===== config.mk =====
export PLATFORM = ihp-sg13g2
export DESIGN_NAME = input_interface_flat
export DESIGN_NICKNAME = d
export VERILOG_FILES = /design/src/rtl/aes_io_pkg.sv /design/src/rtl/input_interface_if.sv /design/src/rtl/input_shift_reg.sv /design/src/rtl/input_interface.sv /design/src/flat_wrapper.sv
export SDC_FILE = /design/constraint.sdc
export NUM_CORES = 1
export LEC_CHECK = 0
export ABC_CLOCK_PERIOD_IN_PS = 1500
export BUFFER_PORTS_ARGS = -buffer_cell sg13g2_buf_2
export CORE_AREA = 25 25 166 169
export DETAILED_ROUTE_END_ITERATION = 12
export DIE_AREA = 0 0 191 194
export GPL_ROUTABILITY_DRIVEN = 0
export PLACE_DENSITY = 0.77
export SLEW_MARGIN = 25
export SYNTH_ARGS = -nofsm -noshare
export SYNTH_HDL_FRONTEND = slang
export SYNTH_SLANG_ARGS = --single-unit

===== constraint.sdc =====
create_clock -name clk -period 1.5 [get_ports clk]
set_clock_uncertainty 0.1 [all_clocks]
set_input_delay 0.3 -clock clk [delete_from_list [all_inputs] [get_ports clk]]
set_output_delay 0.3 -clock clk [all_outputs]
set_load 0.05 [all_outputs]

===== src/rtl/aes_io_pkg.sv =====
// Shared types and sizing for the AES byte-stream input and output blocks.
// INPUT_KEY_EN widens a block to key+plaintext (32 bytes) and the byte counter to match.
package aes_io_pkg;

    typedef enum logic [1:0] {
        WAIT_DATA = 2'd0,
        ACK       = 2'd1,
        FULL      = 2'd2
    } io_state_e;

    localparam int BLOCK_BYTES = 16;
    localparam int KEY_BYTES   = 16;

`ifdef INPUT_KEY_EN
    localparam int TOTAL_BYTES = KEY_BYTES + BLOCK_BYTES;
`else
    localparam int TOTAL_BYTES = BLOCK_BYTES;
`endif

    // Wide enough to hold TOTAL_BYTES itself, so a full block never wraps to 0.
    localparam int CNT_W = $clog2(TOTAL_BYTES + 1);

endpackage


===== src/rtl/input_interface_if.sv =====
// Byte-source and block-sink signal bundle of input_interface; slave is the DUT side.
// INPUT_KEY_EN adds the 128-bit key output alongside plaintext.
interface input_interface_if;
    import aes_io_pkg::*;

    logic [7:0]       data_in;
    logic             data_ok;
    logic             input_read;
    logic [127:0]     plaintext;
    logic             block_valid;
    logic             block_ack;
    logic [CNT_W-1:0] byte_count;
`ifdef INPUT_KEY_EN
    logic [127:0]     key;
`endif

    modport slave (
        input  data_in, data_ok, block_ack,
        output input_read, plaintext, block_valid, byte_count
`ifdef INPUT_KEY_EN
        , output key
`endif
    );

    modport master (
        output data_in, data_ok, block_ack,
        input  input_read, plaintext, block_valid, byte_count
`ifdef INPUT_KEY_EN
        , input key
`endif
    );

endinterface


===== src/rtl/input_shift_reg.sv =====
// Byte-slot block register: each slot loads wr_dat on the cycle after its write enable.
// No backpressure of its own; slots hold until rewritten or reset.
module input_shift_reg #(
    parameter int NUM_BYTES = 16
) (
    input  logic                   clk,
    input  logic                   rst_,
    input  logic [NUM_BYTES-1:0]   slot_we_i,
    input  logic [7:0]             wr_dat_i,
    output logic [NUM_BYTES*8-1:0] slots_o
);

    logic [NUM_BYTES*8-1:0] slots_q;

    always_ff @(posedge clk or negedge rst_) begin
        if (!rst_) begin
            slots_q <= '0;
        end else begin
            for (int i = 0; i < NUM_BYTES; i++) begin
                if (slot_we_i[i]) slots_q[i*8 +: 8] <= wr_dat_i;
            end
        end
    end

    assign slots_o = slots_q;

endmodule


===== src/rtl/input_interface.sv =====
// Assembles bytes from a 4-phase data_ok/input_read source into a block; ack one cycle after capture.
// Holds the block with block_valid until block_ack; source stalls in the meantime. INPUT_KEY_EN: 32-byte key+plaintext block.
module input_interface
    import aes_io_pkg::*;
#(
    parameter bit MSB_FIRST = 1'b1
) (
    input  logic               clk,
    input  logic               rst_,
    input_interface_if.slave   bus
);

    io_state_e                   state_q, state_d;
    logic [CNT_W-1:0]            cnt_q, cnt_d;
    logic                        input_read_q;
    logic                        block_valid_q;
    logic                        capture;
    logic [CNT_W-1:0]            slot_idx;
    logic [TOTAL_BYTES-1:0]      slot_we;
    logic [TOTAL_BYTES*8-1:0]    slots;

    always_comb begin
        state_d = state_q;
        cnt_d   = cnt_q;
        capture = 1'b0;
        case (state_q)
            WAIT_DATA: begin
                if (bus.data_ok) begin
                    capture = 1'b1;
                    cnt_d   = cnt_q + CNT_W'(1);
                    state_d = ACK;
                end
            end
            ACK: begin
                if (!bus.data_ok) begin
                    state_d = (cnt_q == CNT_W'(TOTAL_BYTES)) ? FULL : WAIT_DATA;
                end
            end
            FULL: begin
                // data_ok is deliberately ignored here; a coincident byte waits for WAIT_DATA.
                if (bus.block_ack) begin
                    cnt_d   = '0;
                    state_d = WAIT_DATA;
                end
            end
            default: state_d = WAIT_DATA;
        endcase
    end

    // Slot layout: byte i sits at slot i (LSB-first) or mirrored from the top (MSB-first).
    assign slot_idx = MSB_FIRST ? (CNT_W'(TOTAL_BYTES - 1) - cnt_q) : cnt_q;

    always_comb begin
        slot_we = '0;
        for (int i = 0; i < TOTAL_BYTES; i++) begin
            slot_we[i] = capture && (slot_idx == CNT_W'(i));
        end
    end

    always_ff @(posedge clk or negedge rst_) begin
        if (!rst_) begin
            state_q       <= WAIT_DATA;
            cnt_q         <= '0;
            input_read_q  <= 1'b0;
            block_valid_q <= 1'b0;
        end else begin
            state_q       <= state_d;
            cnt_q         <= cnt_d;
            input_read_q  <= (state_d == ACK);
            block_valid_q <= (state_d == FULL);
        end
    end

    input_shift_reg #(
        .NUM_BYTES (TOTAL_BYTES)
    ) u_shift_reg (
        .clk       (clk),
        .rst_      (rst_),
        .slot_we_i (slot_we),
        .wr_dat_i  (bus.data_in),
        .slots_o   (slots)
    );

    assign bus.input_read  = input_read_q;
    assign bus.block_valid = block_valid_q;
    assign bus.byte_count  = cnt_q;

`ifdef INPUT_KEY_EN
    // Key occupies bytes 0-15, so it is the upper half when MSB-first and the lower half otherwise.
    assign {bus.key, bus.plaintext} = MSB_FIRST ? slots : {slots[127:0], slots[255:128]};
`else
    assign bus.plaintext = slots;
`endif

endmodule


===== src/flat_wrapper.sv =====
// flat-port wrapper written by rule: the top's interface ports become plain ports
module input_interface_flat import aes_io_pkg::*;
#(
    parameter bit MSB_FIRST = 1'b1
)
  (clk, rst_, bus_data_in, bus_data_ok, bus_block_ack, bus_input_read, bus_plaintext, bus_block_valid, bus_byte_count);
  input_interface_if bus_i ();
  input  logic clk;
  input  logic rst_;
  input wire logic [$bits(bus_i.data_in)-1:0] bus_data_in;
  input wire logic [$bits(bus_i.data_ok)-1:0] bus_data_ok;
  input wire logic [$bits(bus_i.block_ack)-1:0] bus_block_ack;
  output wire logic [$bits(bus_i.input_read)-1:0] bus_input_read;
  output wire logic [$bits(bus_i.plaintext)-1:0] bus_plaintext;
  output wire logic [$bits(bus_i.block_valid)-1:0] bus_block_valid;
  output wire logic [$bits(bus_i.byte_count)-1:0] bus_byte_count;
  assign bus_i.data_in = bus_data_in;
  assign bus_i.data_ok = bus_data_ok;
  assign bus_i.block_ack = bus_block_ack;
  assign bus_input_read = bus_i.input_read;
  assign bus_plaintext = bus_i.plaintext;
  assign bus_block_valid = bus_i.block_valid;
  assign bus_byte_count = bus_i.byte_count;
  input_interface #(.MSB_FIRST(MSB_FIRST)) u_core (.clk(clk), .rst_(rst_), .bus(bus_i));
endmodule

==> report_table.html, run 1 <==
<table>
<tr><th>Metric</th><th>Value</th></tr>
<tr><th colspan="2">Route</th></tr>
<tr><td>First-pass iteration count of the detailed router</td><td>4</td></tr>
<tr><td>Average wire length per cell after detail routing</td><td>roughly 38 um</td></tr>
<tr><td>Sum of routed wire length over all layers</td><td>22100 um</td></tr>
<tr><td>Number of nets still failing antenna checks after routing</td><td>0</td></tr>
<tr><td>Number of design-rule violations left by the first detailed-router iteration</td><td>184</td></tr>
<tr><td>Detailed-route via count</td><td>3477</td></tr>
<tr><td>DRC errors left</td><td>0</td></tr>
<tr><td>Number of vias per cell</td><td>5.98</td></tr>
<tr><th colspan="2">Yosys</th></tr>
<tr><td>Yosys warnings</td><td>1</td></tr>
<tr><td>Most area-consuming cells after synthesis</td><td>sg13g2_dfrbpq_1 68%, sg13g2_mux2_1 24%, sg13g2_nand2_2 1.8%</td></tr>
<tr><td>Average cell area after synthesis</td><td>29.6 um2</td></tr>
<tr><td>Post-synth cell types</td><td>21</td></tr>
<tr><td>Post-synthesis register bit count</td><td>135</td></tr>
<tr><td>Sequential share of the synthesized area</td><td>68.4%</td></tr>
<tr><td>Cell types with the highest counts after synthesis</td><td>135 x sg13g2_dfrbpq_1, 129 x sg13g2_mux2_1, 16 x sg13g2_nand2_2, 8 x sg13g2_dlygate4sd2_1</td></tr>
<tr><td>Post-synthesis net count</td><td>339</td></tr>
<tr><td>Most used standard cell by instance count after synthesis</td><td>sg13g2_dfrbpq_1</td></tr>
<tr><td>Synthesized netlist cell count</td><td>327</td></tr>
<tr><td>Ys flop type</td><td>sg13g2_dfrbpq_1</td></tr>
<tr><td>Cell type contributing the most total cell area after synthesis</td><td>sg13g2_dfrbpq_1</td></tr>
<tr><td>Area fraction of the dominant cell type after synthesis</td><td>68.4%</td></tr>
<tr><td>Post-synth design cell area</td><td>between 9000 and 10000 um2</td></tr>
<tr><th colspan="2">Floorplan</th></tr>
<tr><td>Number of well taps</td><td>0</td></tr>
<tr><td>Number of top-level design ports</td><td>147</td></tr>
<tr><td>Placement row count</td><td>37</td></tr>
<tr><td>Overall die area</td><td>around 37000 um2</td></tr>
<tr><td>Starting utilization of the core area</td><td>about half</td></tr>
<tr><td>Horizontal die dimension</td><td>191 um</td></tr>
<tr><td>Core region area</td><td>19600 um2</td></tr>
<tr><td>Die height</td><td>194 um</td></tr>
<tr><th colspan="2">STA</th></tr>
<tr><td>Slew Viols, Final</td><td>0</td></tr>
<tr><td>Part of the cycle the worst path needs</td><td>a little over nine tenths</td></tr>
<tr><td>Relative slew slack</td><td>a little under nine tenths</td></tr>
<tr><td>Worst hold slack after final layout</td><td>0.0471 ns</td></tr>
<tr><td>Fmax</td><td>705 MHz</td></tr>
<tr><td>Final Critical Period</td><td>1.42 ns</td></tr>
<tr><td>Number of hold-slack violations in the final timing report</td><td>0</td></tr>
<tr><td>Max-fanout violation count</td><td>1</td></tr>
<tr><td>Transition at the pin with the smallest max-transition slack</td><td>0.346 ns</td></tr>
<tr><td>PnR worst setup slack</td><td>0.0821 ns</td></tr>
<tr><td>Final number of setup-violating endpoints</td><td>0</td></tr>
<tr><th colspan="2">Place</th></tr>
<tr><td>Worst setup slack before clock tree synthesis</td><td>-0.0964 ns</td></tr>
<tr><td>Sum of net half-perimeters after detailed placement</td><td>16500 um</td></tr>
<tr><td>Post-Place Cells</td><td>slightly above 500</td></tr>
<tr><td>Number of port buffers</td><td>146</td></tr>
<tr><th colspan="2">Critical path</th></tr>
<tr><td>Start-to-end type of the worst setup path</td><td>flop to flop</td></tr>
<tr><td>Slowest cell on crit path</td><td>sg13g2_nor4_2</td></tr>
<tr><td>Crit path capture type</td><td>flop</td></tr>
<tr><td>Arrival @ worst endpoint</td><td>1.56 ns</td></tr>
<tr><td>Cells traversed along the worst timing path</td><td>inv_1 &gt; nor4_2 &gt; nand2_2 &gt; mux2_1</td></tr>
<tr><td>Biggest cell delay along the critical path</td><td>0.34 ns</td></tr>
<tr><td>Reg2Reg Setup Slack</td><td>0.08 ns</td></tr>
<tr><td>Startpoint type of the worst setup path</td><td>flop</td></tr>
<tr><td>Biggest fanout along the worst timing path</td><td>8</td></tr>
<tr><td>CP Data Required Time</td><td>1.65 ns</td></tr>
<tr><th colspan="2">Finish</th></tr>
<tr><td>Fraction of layout cells with a size suffix above 1</td><td>between 40% and 50%</td></tr>
<tr><td>Antenna diode count</td><td>0</td></tr>
<tr><td>Final Non-Filler Cells</td><td>581</td></tr>
<tr><td>Area growth, synth to finish</td><td>34.5%</td></tr>
<tr><td>Final standard cell utilization of the core</td><td>66.3%</td></tr>
<tr><td>Net total in the final layout</td><td>between 500 and 600</td></tr>
<tr><th colspan="2">Global route</th></tr>
<tr><td>Via count of the first global-routing pass</td><td>3939</td></tr>
<tr><td>Overflow left after global routing</td><td>0</td></tr>
<tr><td>Largest net degree at the start of global routing</td><td>17</td></tr>
<tr><td>Number of antenna violations at the first check in global routing</td><td>0</td></tr>
<tr><td>Global Route Usage Sum</td><td>under 10%</td></tr>
<tr><td>First-pass GRT wire length</td><td>~32000 um</td></tr>
<tr><th colspan="2">Clocking</th></tr>
<tr><td>Number of H-tree levels</td><td>5</td></tr>
<tr><td>Maximum buffer depth of the clock tree</td><td>3</td></tr>
<tr><td>CTS Root Cell</td><td>sg13g2_buf_8</td></tr>
<tr><td>Number of buffers created by CTS</td><td>49</td></tr>
<tr><td>Sink Count</td><td>135</td></tr>
<tr><td>Reg clk slew, reported paths</td><td>0.03 ns</td></tr>
<tr><td>Clock insertion delay at the later pin of the skew report</td><td>0.36 ns</td></tr>
<tr><td>Number of hold-repair buffers added at the cts stage</td><td>0</td></tr>
<tr><td>CTS tree</td><td>built</td></tr>
<tr><th colspan="2">Pwr</th></tr>
<tr><td>Power per cell area</td><td>1290 nW/um2</td></tr>
<tr><td>Reported leakage power</td><td>538 nW</td></tr>
<tr><td>Maximum ir drop on the vdd rail</td><td>12.7 mV</td></tr>
<tr><th colspan="2">Run</th></tr>
<tr><td># Max-Cap Violations</td><td>0</td></tr>
<tr><th colspan="2">Outcome</th></tr>
<tr><td>Violations in the final reports</td><td>fanout limit</td></tr>
<tr><td>Run status</td><td>finished with violations</td></tr>
<tr><th colspan="2">Worst hold path</th></tr>
<tr><td>Hold Crit Class</td><td>input pin to flop</td></tr>
</table>
==> cells by family after synthesis <==
family,synth area share [%]
flops,68.4
mux,24.4
compound gates,0.563
buf+inv,1.46
simple gates,4.71
xor+xnor,0.450
==> placed cells by master, fill, tap and decap left out, drive strengths merged <==
master / Yosys / final
buf: 1 / 256
dfrbpq: 135 / 135
mux2: 130 / 130
nand2: 18 / 18
inv: 3 / 10
o21ai: 5 / 5
nor2: 5 / 5
nor4: 5 / 5
nor2b: 4 / 4
nand4: 3 / 3
xor2: 3 / 3
and2: 2 / 2
nand2b: 1 / 1
or2: 1 / 1
and3: 1 / 1
nand3: 1 / 1
a21oi: 1 / 1
==> cell type report <==
cell class | instances | area, um2
clock inverters | 7 | 38.1
flip-flops and latches | 135 | 6610
repair buffers | 207 | 1920
multi-input cells | 180 | 2910
fillers | 837 | 6600
inverters | 3 | 16.3
clock buffers | 49 | 1500
==> worst max-delay path: cells and delay by family (launching register included) <==
kind	cells	cell delay [ns]
flops	1	0.25
buf+inv	1	0.15
mux	1	0.18
simple gates	2	0.61
==> final timing paths <==
path,from,to,cells past startpoint
min in group asynchronous,rst_,u_core.u_shift_reg.slots_o[38],1
max reg2reg,u_core.bus.byte_count[0],u_core.u_shift_reg.slots_o[115],4
max in group asynchronous,rst_,u_core.u_shift_reg.slots_o[47],4
max,u_core.bus.byte_count[0],u_core.u_shift_reg.slots_o[115],4
min,bus_data_ok,u_core.state_q[0],2
min reg2reg,u_core.u_shift_reg.slots_o[113],u_core.u_shift_reg.slots_o[113],1
==> where the power goes <==
group / internal, W / switching [W]
Sequential: 0.00691 / 0.000584
Combinational: 0.00153 / 0.00326
Clock: 0.00317 / 0.00130
==> metal layers <==
layer | vias up | global-route usage, % | routed length (um)
Metal5 | - | 0 | 0
Metal3 | 28 | 13.1 | 9840
Metal4 | 0 | 0 | 218
Metal2 | 1662 | 19.8 | 12000
Metal1 | 1787 | - | -
==> metrics by stage <==
stage	power, W	cell area, um2	TNS [ns]
2_1_floorplan	0.0107	9670	0
3_3_place_gp	0.0123	11200	-1.40
3_5_place_dp	0.0124	11200	-4.37
4_1_cts	0.0168	12800	0
5_1_grt	0.0173	13000	-0.000886
6_report	0.0168	13000	0
==> what timing repair did <==
action / CTS / global route
gates resized for setup: 0 / 0
setup buffers: 0 / 13
setup endpoints to repair: 0 / 68
==> sequential cells by signal, summed over array words and instances, names as in the netlist <==
register and cells:
u_core.state_q 1, u_core.u_shift_reg.slots_o 128, u_core.bus.block_valid 1, u_core.bus.byte_count 5
Note: power is estimated with default switching activity, not from simulation.
==> inputs of run 2 (changes only) <==
Settings changed: ABC_CLOCK_PERIOD_IN_PS 1500 to 1800, CORE_AREA 25 25 166 169 to 25 25 172 175, DIE_AREA 0 0 191 194 to 0 0 197 200, PLACE_DENSITY 0.77 to 0.76, SYNTH_HIERARCHICAL set to 1, TNS_END_PERCENT set to 10.
Clock period 1.5 ns to 1.8 ns, I/O delays scaled along.
==> report_table.html, run 2 <==
<table>
<tr><th>Metric</th><th>Value</th></tr>
<tr><th colspan="2">Outcome</th></tr>
<tr><td>Run status</td><td>finished with violations</td></tr>
<tr><td>Violations in the final reports</td><td>fanout limit</td></tr>
<tr><th colspan="2">Place</th></tr>
<tr><td>Number of port buffers</td><td>between 100 and 150</td></tr>
<tr><td>Post-Place Cells</td><td>540</td></tr>
<tr><td>Sum of net half-perimeters after detailed placement</td><td>between 15000 and 20000 um</td></tr>
<tr><th colspan="2">Floorplan</th></tr>
<tr><td>Overall die area</td><td>39400 um2</td></tr>
<tr><td>Number of top-level design ports</td><td>147</td></tr>
<tr><td>Placement row count</td><td>39</td></tr>
<tr><td>Core region area</td><td>about 22000 um2</td></tr>
<tr><td>Horizontal die dimension</td><td>197 um</td></tr>
<tr><td>Starting utilization of the core area</td><td>48.8%</td></tr>
<tr><td>Die height</td><td>200 um</td></tr>
<tr><td>Number of well taps</td><td>0</td></tr>
<tr><th colspan="2">Worst hold path</th></tr>
<tr><td>Count of cells along the worst hold path</td><td>2</td></tr>
<tr><td>Hold Crit Class</td><td>input pin to flop</td></tr>
<tr><td>WHS Endpoint</td><td>u_core/u_shift_reg/slots_o[27]</td></tr>
<tr><td>Hold Crit Start</td><td>bus_data_in[3]</td></tr>
<tr><th colspan="2">Global route</th></tr>
<tr><td>First-pass GRT wire length</td><td>32500 um</td></tr>
<tr><td>Via count of the first global-routing pass</td><td>3995</td></tr>
<tr><td>Global Route Usage Sum</td><td>about 7.5%</td></tr>
<tr><td>Overflow left after global routing</td><td>0</td></tr>
<tr><td>Largest net degree at the start of global routing</td><td>17</td></tr>
<tr><td>Number of antenna violations at the first check in global routing</td><td>0</td></tr>
<tr><th colspan="2">Pwr</th></tr>
<tr><td>Maximum ir drop on the vdd rail</td><td>7.65 mV</td></tr>
<tr><td>Part of the power in registers</td><td>45.5%</td></tr>
<tr><td>Sw Share</td><td>28.8%</td></tr>
<tr><td>Total net switching power</td><td>0.00367 W</td></tr>
<tr><td>Power per cell area</td><td>989 nW/um2</td></tr>
<tr><td>Share of total power in the clock network</td><td>29.2%</td></tr>
<tr><td>Reported leakage power</td><td>659 nW</td></tr>
<tr><td>Comb power frac</td><td>25.3%</td></tr>
<tr><td>Internal Dissipation</td><td>about 0.0091 W</td></tr>
<tr><th colspan="2">STA</th></tr>
<tr><td>Final Critical Period</td><td>1.50 ns</td></tr>
<tr><td>Relative slew slack</td><td>90.0%</td></tr>
<tr><td>Number of hold-slack violations in the final timing report</td><td>0</td></tr>
<tr><td>Final number of setup-violating endpoints</td><td>0</td></tr>
<tr><td>Final setup TNS</td><td>0 ns</td></tr>
<tr><td>Max-fanout violation count</td><td>1</td></tr>
<tr><td>Fmax</td><td>approximately 660 MHz</td></tr>
<tr><td>Transition at the pin with the smallest max-transition slack</td><td>0.250 ns</td></tr>
<tr><td>Part of the cycle the worst path needs</td><td>83.6%</td></tr>
<tr><td>Slew Viols, Final</td><td>0</td></tr>
<tr><td>Setup repair after global routing missed its margin</td><td>no</td></tr>
<tr><th colspan="2">Finish</th></tr>
<tr><td>Max reg flops</td><td>128</td></tr>
<tr><td>Most frequent standard cell in the layout excluding fill and tap cells</td><td>sg13g2_buf_2</td></tr>
<tr><td>Total of fill cells in the finished design</td><td>about 1000</td></tr>
<tr><td>Area used by multi-input combinational logic</td><td>2870 um2</td></tr>
<tr><td>Fraction of layout cells with a size suffix above 1</td><td>a little over a third</td></tr>
<tr><td>Final Non-Filler Cells</td><td>596</td></tr>
<tr><td>Sequential Area</td><td>6610 um2</td></tr>
<tr><td>Commonest cells after routing, fill and taps aside</td><td>159 x sg13g2_buf_2, 135 x sg13g2_dfrbpq_1, 130 x sg13g2_mux2_1</td></tr>
<tr><td>Antenna diode count</td><td>0</td></tr>
<tr><td>Area growth, synth to finish</td><td>22.4%</td></tr>
<tr><td>Net total in the final layout</td><td>603</td></tr>
<tr><th colspan="2">Yosys</th></tr>
<tr><td>Post-synth design cell area</td><td>around 11000 um2</td></tr>
<tr><td>Ys flop type</td><td>sg13g2_dfrbpq_1</td></tr>
<tr><td>Sequential share of the synthesized area</td><td>62.8%</td></tr>
<tr><td>Cell types with the highest counts after synthesis</td><td>135 x sg13g2_dfrbpq_1, 130 x sg13g2_mux2_1, 18 x sg13g2_buf_16, 13 x sg13g2_nor2_1</td></tr>
<tr><td>Cell type contributing the most total cell area after synthesis</td><td>sg13g2_dfrbpq_1</td></tr>
<tr><td>Synthesized netlist cell count</td><td>354</td></tr>
<tr><td>Post-synth cell types</td><td>22</td></tr>
<tr><td>Post-synthesis net count</td><td>366</td></tr>
<tr><td>Average cell area after synthesis</td><td>a little under 30 um2</td></tr>
<tr><td>Most used standard cell by instance count after synthesis</td><td>sg13g2_dfrbpq_1</td></tr>
<tr><td>Yosys warnings</td><td>5</td></tr>
<tr><td>Post-synthesis register bit count</td><td>135</td></tr>
<tr><td>Most area-consuming cells after synthesis</td><td>sg13g2_dfrbpq_1 63%, sg13g2_mux2_1 22%, sg13g2_buf_16 7.7%</td></tr>
<tr><td>Area fraction of the dominant cell type after synthesis</td><td>62.8%</td></tr>
<tr><th colspan="2">Route</th></tr>
<tr><td>Detailed-route via count</td><td>3577</td></tr>
<tr><td>Average wire length per cell after detail routing</td><td>37.0 um</td></tr>
<tr><td>Sum of routed wire length over all layers</td><td>22100 um</td></tr>
<tr><td>Number of vias per cell</td><td>between 6 and 7</td></tr>
<tr><td>Number of nets still failing antenna checks after routing</td><td>0</td></tr>
<tr><td>DRC errors left</td><td>0</td></tr>
<tr><td>Number of design-rule violations left by the first detailed-router iteration</td><td>roughly 160</td></tr>
<tr><td>First-pass iteration count of the detailed router</td><td>4</td></tr>
<tr><th colspan="2">Critical path</th></tr>
<tr><td>Delay-heaviest family, CP</td><td>simple AND/OR/NAND/NOR gates</td></tr>
<tr><td>Worst reg2reg endpoint</td><td>u_core/u_shift_reg/slots_o[1]</td></tr>
<tr><td>Reg2Reg Setup Slack</td><td>roughly 0.3 ns</td></tr>
<tr><td>Reg2Reg Depth</td><td>6</td></tr>
<tr><td>Arrival @ worst endpoint</td><td>1.64 ns</td></tr>
<tr><td>CP Data Required Time</td><td>~1.9 ns</td></tr>
<tr><td>Biggest cell delay along the critical path</td><td>around 0.22 ns</td></tr>
<tr><td>Cells traversed along the worst timing path</td><td>buf_1 &gt; and3_1 &gt; nand4_1 &gt; nor2_1 &gt; buf_1 &gt; mux2_1</td></tr>
<tr><td>Start-to-end type of the worst setup path</td><td>flop to flop</td></tr>
<tr><td>Most frequent cell on the critical path</td><td>sg13g2_buf_1</td></tr>
<tr><td>Startpoint type of the worst setup path</td><td>flop</td></tr>
<tr><td>Biggest fanout along the worst timing path</td><td>8</td></tr>
<tr><td>Start of the worst register-to-register path</td><td>u_core/bus.byte_count[0]</td></tr>
<tr><td>Slowest cell on crit path</td><td>sg13g2_buf_1</td></tr>
<tr><td>Crit path capture type</td><td>flop</td></tr>
<tr><td>Crit path buf inv count</td><td>2</td></tr>
<tr><th colspan="2">Clocking</th></tr>
<tr><td>Number of hold-repair buffers added at the cts stage</td><td>0</td></tr>
<tr><td>Reg clk slew, reported paths</td><td>0.02 ns</td></tr>
<tr><td>Sink Count</td><td>135</td></tr>
<tr><td>PostCTS Resize Cnt</td><td>0</td></tr>
<tr><td>Number of buffers created by CTS</td><td>49</td></tr>
<tr><td>Maximum buffer depth of the clock tree</td><td>3</td></tr>
<tr><td>Post-CTS setup repair buffer count</td><td>0</td></tr>
<tr><td>CTS tree</td><td>built</td></tr>
<tr><td>CTS Root Cell</td><td>sg13g2_buf_8</td></tr>
<tr><td>Clock insertion delay at the later pin of the skew report</td><td>0.36 ns</td></tr>
<tr><td>Number of H-tree levels</td><td>5</td></tr>
<tr><th colspan="2">Run</th></tr>
<tr><td># Max-Cap Violations</td><td>0</td></tr>
</table>
run 2: changes by cell type after synthesis, moves of 6 or more:
cell / change
sg13g2_buf_16: +18
sg13g2_nand2_2: -16
sg13g2_buf_8: +8
sg13g2_dlygate4sd2_1: -8
sg13g2_nor2_1: +8
sg13g2_nand2b_1: +6
run 2: how the worst max path moves through the flow:
stage / slack [ns] / from / cells past startpoint / end
2_1_floorplan: 0.30 / u_core/bus.input_read / 6 / u_core/u_shift_reg/slots_o[100]
3_3_place_gp: 0.14 / bus_data_ok / 6 / u_core/u_shift_reg/slots_o[58]
3_5_place_dp: 0.11 / bus_data_ok / 6 / u_core/u_shift_reg/slots_o[63]
4_1_cts: 0.31 / u_core/bus.byte_count[0] / 6 / u_core/u_shift_reg/slots_o[3]
5_1_grt: 0.17 / u_core/bus.byte_count[0] / 6 / u_core/u_shift_reg/slots_o[3]
6_report: 0.30 / u_core/bus.byte_count[0] / 6 / u_core/u_shift_reg/slots_o[1]
run 2: cells by family (layout without fill, tap and decap cells):
| family | after synthesis | in the layout | share of synthesized area [%] |
|---|---|---|---|
| buf+inv | 34 | 276 | 9.99 |
| compound gates | 10 | 10 | 0.878 |
| flops | 135 | 135 | 62.8 |
| mux | 130 | 130 | 22.4 |
| simple gates | 45 | 45 | 3.99 |
run 2: power groups by stage:
stage	sequential, W	combinational, W	clock (W)
6_report	0.00580	0.00323	0.00373
5_1_grt	0.00588	0.00339	0.00390
4_1_cts	0.00581	0.00328	0.00376
3_5_place_dp	0.00582	0.00328	0
3_3_place_gp	0.00580	0.00325	0
2_1_floorplan	0.00730	0.000691	0
run 2: through the flow:
step / area [um2] / total power [W] / worst slack (ns) / hold slack, ns / util (%)
5_1_grt: 12900 / 0.0132 / 0.174 / 0.106 / 59.8
3_5_place_dp: 11400 / 0.00910 / 0.110 / 0.209 / 52.6
6_report: 12900 / 0.0128 / 0.296 / 0.117 / 59.8
4_1_cts: 12900 / 0.0128 / 0.311 / 0.108 / 59.8
2_1_floorplan: 10500 / 0.00799 / 0.303 / 0.354 / -
3_3_place_gp: 11400 / 0.00905 / 0.141 / 0.207 / 52.6
run 2: cell type report:
class | instances | area share, %
flip-flops and latches | 135 | 51.3
multi-input cells | 185 | 22.3
repair buffers | 214 | 14.3
clock buffers | 49 | 11.7
clock inverters | 7 | 0.295
inverters | 6 | 0.253
run 2: metal layers:
layer,routed length [um],GRT usage (%),vias to the layer above
Metal5,0,0,-
Metal1,-,-,1831
Metal3,10200,12.5,37
Metal2,11700,18.3,1709
Metal4,149,0,0
==> inputs of run 3 (changes only) <==
Settings changed: ABC_CLOCK_PERIOD_IN_PS 1800 to 1300, CORE_AREA 25 25 172 175 to 25 25 175 178, DIE_AREA 0 0 197 200 to 0 0 200 203.
Clock period 1.8 ns to 1.3 ns, I/O delays scaled along.
==> report_table.html, run 3 (synthesis results as in run 2) <==
<table>
<tr><th>Metric</th><th>Value</th></tr>
<tr><th colspan="2">Outcome</th></tr>
<tr><td>Run status</td><td>finished with violations</td></tr>
<tr><td>Violations in the final reports</td><td>fanout limit</td></tr>
<tr><th colspan="2">Place</th></tr>
<tr><td>Sum of net half-perimeters after detailed placement</td><td>17000 um</td></tr>
<tr><td>Post-detailed-placement cell area</td><td>approximately 12000 um2</td></tr>
<tr><td>Number of port buffers</td><td>146</td></tr>
<tr><td>Worst setup slack before clock tree synthesis</td><td>-0.101 ns</td></tr>
<tr><th colspan="2">Floorplan</th></tr>
<tr><td>Die height</td><td>203 um</td></tr>
<tr><td>Placement row count</td><td>40</td></tr>
<tr><td>Core region area</td><td>between 20000 and 25000 um2</td></tr>
<tr><td>Overall die area</td><td>just over 40000 um2</td></tr>
<tr><td>Number of well taps</td><td>0</td></tr>
<tr><td>Number of top-level design ports</td><td>147</td></tr>
<tr><td>Starting utilization of the core area</td><td>46.7%</td></tr>
<tr><td>Horizontal die dimension</td><td>200 um</td></tr>
<tr><th colspan="2">Finish</th></tr>
<tr><td>Area used by multi-input combinational logic</td><td>just under 3000 um2</td></tr>
<tr><td>Fraction of layout cells with a size suffix above 1</td><td>between 40% and 50%</td></tr>
<tr><td>Post-route cell area</td><td>roughly 13000 um2</td></tr>
<tr><td>Net total in the final layout</td><td>around 610</td></tr>
<tr><td>Total of fill cells in the finished design</td><td>approximately 1100</td></tr>
<tr><td>Area growth, synth to finish</td><td>26.1%</td></tr>
<tr><td>Most frequent standard cell in the layout excluding fill and tap cells</td><td>sg13g2_buf_2</td></tr>
<tr><td>Antenna diode count</td><td>0</td></tr>
<tr><td>Final standard cell utilization of the core</td><td>58.9%</td></tr>
<tr><td>Max reg flops</td><td>between 100 and 150</td></tr>
<tr><td>Sequential Area</td><td>6620 um2</td></tr>
<tr><td>Commonest cells after routing, fill and taps aside</td><td>156 x sg13g2_buf_2, 130 x sg13g2_mux2_1, 130 x sg13g2_dfrbpq_1</td></tr>
<tr><th colspan="2">STA</th></tr>
<tr><td>Fmax</td><td>a little over 800 MHz</td></tr>
<tr><td>Part of the cycle the worst path needs</td><td>94.4%</td></tr>
<tr><td>Relative slew slack</td><td>90.7%</td></tr>
<tr><td>PnR worst setup slack</td><td>0.0725 ns</td></tr>
<tr><td>Final number of setup-violating endpoints</td><td>0</td></tr>
<tr><td>Final Critical Period</td><td>1.23 ns</td></tr>
<tr><td>Slew Viols, Final</td><td>0</td></tr>
<tr><td>Worst hold slack after final layout</td><td>roughly 0.030 ns</td></tr>
<tr><td>Max-fanout violation count</td><td>1</td></tr>
<tr><td>Number of hold-slack violations in the final timing report</td><td>0</td></tr>
<tr><td>Transition at the pin with the smallest max-transition slack</td><td>0.233 ns</td></tr>
<tr><th colspan="2">Global route</th></tr>
<tr><td>First-pass GRT wire length</td><td>32500 um</td></tr>
<tr><td>Number of antenna violations at the first check in global routing</td><td>0</td></tr>
<tr><td>Largest net degree at the start of global routing</td><td>17</td></tr>
<tr><td>Overflow left after global routing</td><td>0</td></tr>
<tr><td>Global Route Usage Sum</td><td>7.37%</td></tr>
<tr><td>Via count of the first global-routing pass</td><td>3987</td></tr>
<tr><th colspan="2">Route</th></tr>
<tr><td>Number of design-rule violations left by the first detailed-router iteration</td><td>117</td></tr>
<tr><td>Sum of routed wire length over all layers</td><td>22400 um</td></tr>
<tr><td>Number of vias per cell</td><td>5.93</td></tr>
<tr><td>DRC errors left</td><td>0</td></tr>
<tr><td>Average wire length per cell after detail routing</td><td>37.5 um</td></tr>
<tr><td>First-pass iteration count of the detailed router</td><td>4</td></tr>
<tr><td>Number of nets still failing antenna checks after routing</td><td>0</td></tr>
<tr><td>Detailed-route via count</td><td>around 3600</td></tr>
<tr><th colspan="2">Clocking</th></tr>
<tr><td>Number of hold-repair buffers added at the cts stage</td><td>0</td></tr>
<tr><td>Post-CTS setup repair buffer count</td><td>0</td></tr>
<tr><td>Sink Count</td><td>between 100 and 150</td></tr>
<tr><td>Number of H-tree levels</td><td>5</td></tr>
<tr><td>Maximum buffer depth of the clock tree</td><td>3</td></tr>
<tr><td>Number of buffers created by CTS</td><td>between 40 and 50</td></tr>
<tr><td>Reg clk slew, reported paths</td><td>0.03 ns</td></tr>
<tr><td>CTS Root Cell</td><td>sg13g2_buf_8</td></tr>
<tr><td>Clock insertion delay at the later pin of the skew report</td><td>0.36 ns</td></tr>
<tr><td>CTS tree</td><td>built</td></tr>
<tr><th colspan="2">Critical path</th></tr>
<tr><td>CP Data Required Time</td><td>0.94 ns</td></tr>
<tr><td>Reg2Reg Setup Slack</td><td>0.10 ns</td></tr>
<tr><td>Biggest fanout along the worst timing path</td><td>8</td></tr>
<tr><td>Startpoint type of the worst setup path</td><td>flop</td></tr>
<tr><td>Crit path capture type</td><td>primary output</td></tr>
<tr><td>Arrival @ worst endpoint</td><td>0.87 ns</td></tr>
<tr><td>Start-to-end type of the worst setup path</td><td>flop to primary output</td></tr>
<tr><th colspan="2">Worst hold path</th></tr>
<tr><td>Hold Crit Class</td><td>input pin to flop</td></tr>
<tr><th colspan="2">Pwr</th></tr>
<tr><td>Maximum ir drop on the vdd rail</td><td>17.9 mV</td></tr>
<tr><td>Power per cell area</td><td>1330 nW/um2</td></tr>
<tr><td>Reported leakage power</td><td>roughly 700 nW</td></tr>
<tr><th colspan="2">Run</th></tr>
<tr><td># Max-Cap Violations</td><td>0</td></tr>
</table>
==> run 3: cell count changes in the layout (fill, tap and decap cells not counted), moves of 5 or more <==
cell,before,now
sg13g2_buf_1,55,36
sg13g2_buf_8,33,50
sg13g2_buf_4,0,8
sg13g2_dfrbpq_1,135,130
sg13g2_dfrbpq_2,0,5
sg13g2_nor2_1,13,8
sg13g2_nor2_2,1,6
==> run 3: repair_timing <==
action | in CTS | in global routing
gates cloned | 0 | 0
gates resized for setup | 2 | 9
setup endpoints to repair | 1 | 63
endpoints found under the hold margin | 0 | 0
==> run 3: report_power, final <==
group | switching (W) | internal [W]
clock network | 0.00148 | 0.00366
registers | 0.000516 | 0.00753
logic | 0.00306 | 0.00148
total | 0.00506 | 0.0127
==> run 3: worst max-delay path, cell delays in order, from the launching register on <==
cell and delay, ns:
sg13g2_dfrbpq_1 0.23, sg13g2_buf_4 0.15, sg13g2_buf_4 0.13
==> run 3: area by class of cell <==
class | instances | area share (%)
Multi-Input combinational cell | 185 | 21.8
Clock inverter | 7 | 0.287
Inverter | 6 | 0.246
Timing Repair Buffer | 217 | 16.5
Clock buffer | 49 | 11.3
Sequential cell | 135 | 49.8
==> run 3: path summary, 6_finish.rpt <==
check | startpoint | to | cells after the start
hold / removal | bus_data_in[1] | u_core/u_shift_reg/slots_o[25] | 2
hold reg to reg | u_core/u_shift_reg/slots_o[41] | u_core/u_shift_reg/slots_o[41] | 1
max in group asynchronous | rst_ | u_core/u_shift_reg/slots_o[115] | 3
setup / recovery | u_core/bus.byte_count[2] | bus_byte_count[2] | 2
setup reg to reg | u_core/bus.byte_count[4] | u_core/u_shift_reg/slots_o[79] | 6
min in group asynchronous | rst_ | u_core/u_shift_reg/slots_o[57] | 1
==> run 3: per-stage QoR <==
stage / std cells / power [W] / setup TNS, ns
after CTS: 599 / 0.0178 / 0
final: 599 / 0.0177 / 0
after global placement: 543 / 0.0126 / -5.60
after detailed placement: 543 / 0.0126 / -7.37
after floorplan: 354 / 0.0111 / -9.52
after global routing: 599 / 0.0183 / -0.0477
==> run 3: routing by layer <==
layer	vias to the layer above	GRT usage, %	wire length [um]
Metal5	-	0	0
Metal4	0	0	91
Metal3	21	12.2	10100
Metal2	1697	17.8	12200
Metal1	1832	-	-
